==> src/rtl/serial_frame_sender.sv <==
// rtl/serial_frame_sender.sv - serialises preamble, 8-bit length and N payload bits MSB first
// Payload bytes arrive over valid/ready into a shift register plus one holding register.
module serial_frame_sender #(
  parameter int                PRE_W    = 4,
  parameter logic [PRE_W-1:0]  PREAMBLE = 4'b1101
) (
  input  logic       clk,
  input  logic       rst,
  input  logic       start,
  input  logic [7:0] len,
  input  logic [7:0] byte_in,
  input  logic       byte_valid,
  output logic       byte_ready,
  output logic       SerOut,
  output logic       busy,
  output logic       done,
  output logic       underrun
);

  typedef enum logic [2:0] {IDLE, PRE, LEN, DATA, DONE} state_t;

  state_t           state_q;
  logic [7:0]       len_q, len_sh_q, sh_q, hold_q, idx_q;
  logic [PRE_W-1:0] pre_sh_q;
  logic [8:0]       rem_q;
  logic [5:0]       fetch_q;
  logic [2:0]       bib_q;
  logic             sh_full_q, hold_full_q;
  logic             ser_q, busy_q, done_q, underrun_q;

  logic             take_d;
  logic [8:0]       fetch_init_d;

  assign byte_ready   = busy_q & ~hold_full_q & (fetch_q != 6'd0) & (state_q != DONE);
  assign take_d       = byte_valid & byte_ready;
  assign fetch_init_d = {1'b0, len} + 9'd7;

  assign SerOut   = ser_q;
  assign busy     = busy_q;
  assign done     = done_q;
  assign underrun = underrun_q;

  always_ff @(posedge clk or posedge rst) begin
    if (rst) begin
      state_q     <= IDLE;
      len_q       <= 8'd0;
      len_sh_q    <= 8'd0;
      sh_q        <= 8'd0;
      hold_q      <= 8'd0;
      idx_q       <= 8'd0;
      pre_sh_q    <= '0;
      rem_q       <= 9'd0;
      fetch_q     <= 6'd0;
      bib_q       <= 3'd0;
      sh_full_q   <= 1'b0;
      hold_full_q <= 1'b0;
      ser_q       <= 1'b0;
      busy_q      <= 1'b0;
      done_q      <= 1'b0;
      underrun_q  <= 1'b0;
    end else begin
      done_q     <= 1'b0;
      underrun_q <= 1'b0;
      // Default byte placement; states that consume a byte on this edge override it.
      if (take_d) begin
        fetch_q <= fetch_q - 6'd1;
        if (!sh_full_q) begin
          sh_q      <= byte_in;
          sh_full_q <= 1'b1;
        end else begin
          hold_q      <= byte_in;
          hold_full_q <= 1'b1;
        end
      end
      case (state_q)
        IDLE: begin
          ser_q  <= 1'b0;
          busy_q <= 1'b0;
          if (start) begin
            len_q       <= len;
            fetch_q     <= fetch_init_d[8:3];
            sh_full_q   <= 1'b0;
            hold_full_q <= 1'b0;
            ser_q       <= PREAMBLE[PRE_W-1];
            pre_sh_q    <= PREAMBLE << 1;
            idx_q       <= 8'(PRE_W - 1);
            busy_q      <= 1'b1;
            state_q     <= PRE;
          end
        end
        PRE: begin
          if (idx_q != 8'd0) begin
            ser_q    <= pre_sh_q[PRE_W-1];
            pre_sh_q <= pre_sh_q << 1;
            idx_q    <= idx_q - 8'd1;
          end else begin
            ser_q    <= len_q[7];
            len_sh_q <= len_q << 1;
            idx_q    <= 8'd7;
            state_q  <= LEN;
          end
        end
        LEN: begin
          if (idx_q != 8'd0) begin
            ser_q    <= len_sh_q[7];
            len_sh_q <= len_sh_q << 1;
            idx_q    <= idx_q - 8'd1;
          end else if (len_q == 8'd0) begin
            ser_q   <= 1'b0;
            done_q  <= 1'b1;
            state_q <= DONE;
          end else if (sh_full_q || take_d) begin
            // A byte handed over on this very edge goes straight onto the line.
            ser_q     <= sh_full_q ? sh_q[7] : byte_in[7];
            sh_q      <= (sh_full_q ? sh_q : byte_in) << 1;
            sh_full_q <= 1'b1;
            bib_q     <= 3'd7;
            rem_q     <= {1'b0, len_q} - 9'd1;
            state_q   <= DATA;
          end else begin
            ser_q       <= 1'b0;
            underrun_q  <= 1'b1;
            busy_q      <= 1'b0;
            sh_full_q   <= 1'b0;
            hold_full_q <= 1'b0;
            state_q     <= IDLE;
          end
        end
        DATA: begin
          if (rem_q == 9'd0) begin
            ser_q   <= 1'b0;
            done_q  <= 1'b1;
            state_q <= DONE;
          end else if (bib_q != 3'd0) begin
            ser_q <= sh_q[7];
            sh_q  <= sh_q << 1;
            bib_q <= bib_q - 3'd1;
            rem_q <= rem_q - 9'd1;
          end else if (hold_full_q || take_d) begin
            ser_q       <= hold_full_q ? hold_q[7] : byte_in[7];
            sh_q        <= (hold_full_q ? hold_q : byte_in) << 1;
            hold_full_q <= 1'b0;
            bib_q       <= 3'd7;
            rem_q       <= rem_q - 9'd1;
          end else begin
            ser_q       <= 1'b0;
            underrun_q  <= 1'b1;
            busy_q      <= 1'b0;
            sh_full_q   <= 1'b0;
            hold_full_q <= 1'b0;
            state_q     <= IDLE;
          end
        end
        DONE: begin
          ser_q       <= 1'b0;
          busy_q      <= 1'b0;
          sh_full_q   <= 1'b0;
          hold_full_q <= 1'b0;
          fetch_q     <= 6'd0;
          state_q     <= IDLE;
        end
        default: state_q <= IDLE;
      endcase
    end
  end

endmodule

==> config.mk <==
export PLATFORM = ihp-sg13g2
export DESIGN_NAME = serial_frame_sender
export DESIGN_NICKNAME = d
export VERILOG_FILES = /design/src/rtl/serial_frame_sender.sv
export SDC_FILE = /design/constraint.sdc
export NUM_CORES = 1
export LEC_CHECK = 0
export CORE_AREA = 18 18 131 134
export DETAILED_ROUTE_END_ITERATION = 7
export DIE_AREA = 0 0 149 152
export DONT_BUFFER_PORTS = 1
export HOLD_SLACK_MARGIN = 0.05
export PLACE_DENSITY_LB_ADDON = 0.25
export SKIP_LAST_GASP = 1
export SYNTH_ARGS = -nofsm -noshare
export SYNTH_HDL_FRONTEND = slang
export SYNTH_SLANG_ARGS = --single-unit
==> constraint.sdc <==
create_clock -name clk -period 5.4 [get_ports clk]
set_input_delay 1.35 -clock clk [delete_from_list [all_inputs] [get_ports clk]]
set_output_delay 1.35 -clock clk [all_outputs]
set_load 0.05 [all_outputs]
==> flow_metrics.env <==
export IMPL_violations="max-fanout violations"
export IMPL_yosys_warnings=1
export IMPL_r2r_worst_path_cells=9
export IMPL_metal4_length_um=638
export IMPL_antenna_found_initial=0
export IMPL_wl_metal2_um=6385
export IMPL_die_y_um=152
export IMPL_via_count=3279
export IMPL_cts_tree="done"
export IMPL_r2r_end="rem_q[6]"
export IMPL_grt_pass1_vias=3354
export IMPL_ys_seq_elements=69
export IMPL_gp_congestion=0.5096
export IMPL_synth_flop_cell="dfrbpq_1"
export IMPL_crit_chain="nor2_1 > a221oi_1"
export IMPL_h_tree_depth=4
export IMPL_vias_per_cell=6.817
export IMPL_whs_ns=0.2812
export IMPL_hpwl_um=9464
export IMPL_insertion_delay_ns=0.33
export IMPL_drv_fanout=1
export IMPL_hp_start="rem_q[8]"
export IMPL_criticalPathCategory="reg2out"
export IMPL_synth_area_um2=7405
export IMPL_grt_max_degree=17
export IMPL_whs_path_depth=1
export IMPL_dr_wl_metal3_um=5612
export IMPL_worst_ep_required_time_ns=4.05
export IMPL_taps=0
export IMPL_cts_sinks=69
export IMPL_maxClockFrequency_mhz=374.7
export IMPL_ctsHoldBuffers=0
export IMPL_ioPinCount=25
export IMPL_post_route_cells_drive_above_1_share=0.06029
export IMPL_synthCells=456
export IMPL_wire_per_inst_um=26.28
export IMPL_cts_root_buffer="buf_4"
export IMPL_cts_buffers=17
export IMPL_drc=0
export IMPL_slew_headroom=0.7026
export IMPL_hold_violations=0
export IMPL_drtIter0Drc=166
export IMPL_seq_area_frac_synth=0.4565
export IMPL_netlist_cell_type_count=38
export IMPL_setup_violations=0
export IMPL_clock_skew_ns=0.006951
export IMPL_maxCapViolations=0
export IMPL_cts_setup_buffers=0
export IMPL_slew_viol_final=0
export IMPL_coreArea_um2=12740
export IMPL_rsz0062_at_grt="no"
export IMPL_min_to="rem_q[8]"
export IMPL_final_antenna_net_count=0
export IMPL_avgSynthCellArea_um2=16.24
export IMPL_track_usage=0.08145
export IMPL_num_rows=30
export IMPL_crit_start="state_q[1]"
export IMPL_leakage_nw=359.5
export IMPL_clk_pin_slew_ns=0.04
export IMPL_status="finished, violations left"
export IMPL_grt_ovfl_total=0
export IMPL_cts_resized=0
export IMPL_hp_class="reg2reg"
export IMPL_crit_arrival_ns=1.32
export IMPL_worst_path_largest_cell_delay_ns=0.61
export IMPL_area_growth_pct=2.646
export IMPL_post_route_min_period_ns=2.669
export IMPL_dr_pass1_iters=4
export IMPL_cts_buffer_depth=2
export IMPL_crit_slowest_cell="a221oi_1"
export IMPL_worstMarginPinSlew_ns=0.7457
export IMPL_dieArea_um2=22650
export IMPL_start_util=0.5813
export IMPL_worstPathMaxFanout=7
export IMPL_regToRegSetupSlack_ns=3.34
export IMPL_worst_path_stages=2
export IMPL_portBuffers=0
export IMPL_nets=492
export IMPL_setup_tns_ns=0
export IMPL_period_share=0.4942
export IMPL_r2r_start="idx_q[0]"
export IMPL_startpoint_type="flop"
export IMPL_diodes=0
export IMPL_power_density_nw_per_um2=275.3
export IMPL_syn_nets=476
export IMPL_die_width_um=149
export IMPL_grt_pass1_wl_um=21020
export IMPL_cp_top_family="compound AO/OA/AOI/OAI gates"
export IMPL_irDropWorstVdd_mv=2.828
export IMPL_drt_total_wl_um=12640
export IMPL_cp_end_kind="primary output"
export IMPL_cp_buffers_inverters=0
==> report_power, final <==
part | internal, mW | switching, mW
Sequential | 0.988 | 0.135
Clock | 0.229 | 0.147
Combinational | 0.263 | 0.332
==> worst max path at each step <==
| stage | endpoint |
|---|---|
| 3_3_place_gp | rem_q[5] |
| 6_report | byte_ready |
| 3_5_place_dp | rem_q[5] |
| 4_1_cts | byte_ready |
| 5_1_grt | byte_ready |
| 2_1_floorplan | SerOut |
==> worst register-to-register path, stage by stage, from the launching register on <==
cell	delay, ns
dfrbpq_1	0.22
nor3_2	0.21
nand3_1	0.40
nor3_2	0.20
a22oi_1	0.23
buf_1	0.15
buf_1	0.15
buf_1	0.17
o21ai_1	0.13
o21ai_1	0.07
==> layout by cell type, fill, tap and decap left out, types with 2 or more instances in the layout <==
cell,Yosys,final
mux2_1,27,27
nor3_2,3,3
nand2b_1,13,13
a21o_1,8,8
and2_1,9,9
a221oi_1,14,14
nor2_1,25,25
or3_1,3,3
nand2_2,2,2
or2_1,3,3
a21oi_1,17,17
buf_8,5,16
xnor2_1,9,9
xor2_1,6,6
dfrbpq_1,69,69
nor2b_1,6,6
o21ai_1,87,87
or4_1,4,4
buf_1,12,33
nand3_1,9,9
nor3_1,9,9
nand4_1,2,2
inv_1,25,36
nand2_1,45,45
a22oi_1,13,13
nor4_1,3,3
==> state kept, by name, indices dropped and copies added, names as in the netlist <==
signal and flops:
SerOut 1, bib_q 3, busy 1, done 1, fetch_q 6, hold_full_q 1, hold_q 8, idx_q 8
len_q 8, len_sh_q 7, pre_sh_q 3, rem_q 9, sh_full_q 1, sh_q 8, state_q 3, underrun 1
==> Yosys cell counts (12+ instances only) <==
| cell type | count | share of area |
|---|---|---|
| a21oi_1 | 17 | 0.021 |
| a221oi_1 | 14 | 0.027 |
| a22oi_1 | 13 | 0.019 |
| buf_1 | 12 | 0.012 |
| buf_4 | 15 | 0.029 |
| dfrbpq_1 | 69 | 0.46 |
| inv_1 | 25 | 0.018 |
| mux2_1 | 27 | 0.066 |
| nand2_1 | 45 | 0.044 |
| nand2b_1 | 13 | 0.016 |
| nor2_1 | 25 | 0.025 |
| o21ai_1 | 87 | 0.11 |
==> layer usage <==
metal   global-route usage  vias to the layer above  part of all wire
Metal1                   -                     1689                 -
Metal2              0.2002                     1495              0.51
Metal3              0.1290                       93              0.44
Metal4            0.003964                        2             0.050
Metal5                   0                        -           0.00024
==> cells by family after synthesis <==
family          Yosys count  share of synthesized area
flops                    69                     0.4565
buf+inv                  61                    0.08528
mux                      27                    0.06616
compound gates          140                     0.1896
simple gates            144                     0.1730
xor+xnor                 15                    0.02941
==> area by class of cell <==
type | count | area, um^2
fill | 697 | 5137
clock buffer | 17 | 391.9
clock inverter | 11 | 59.88
inverter | 25 | 136.1
multi-input combinational | 326 | 3393
sequential | 69 | 3380
timing repair buffer | 33 | 239.5
==> per-stage QoR <==
| step | utilization | setup WS (ns) | power [mW] | cell area (um^2) | std cells |
|---|---|---|---|---|---|
| floorplan | - | 2.638 | 1.633 | 7405 | 456 |
| CTS | 0.5967 | 2.684 | 2.099 | 7601 | 481 |
| finish | 0.5967 | 2.731 | 2.093 | 7601 | 481 |
| detailed placement | 0.5613 | 2.716 | 1.715 | 7149 | 453 |
| global route | 0.5967 | 2.628 | 2.219 | 7601 | 481 |
| global placement | 0.5613 | 2.799 | 1.692 | 7149 | 453 |
(Power assumes the default switching activity.)
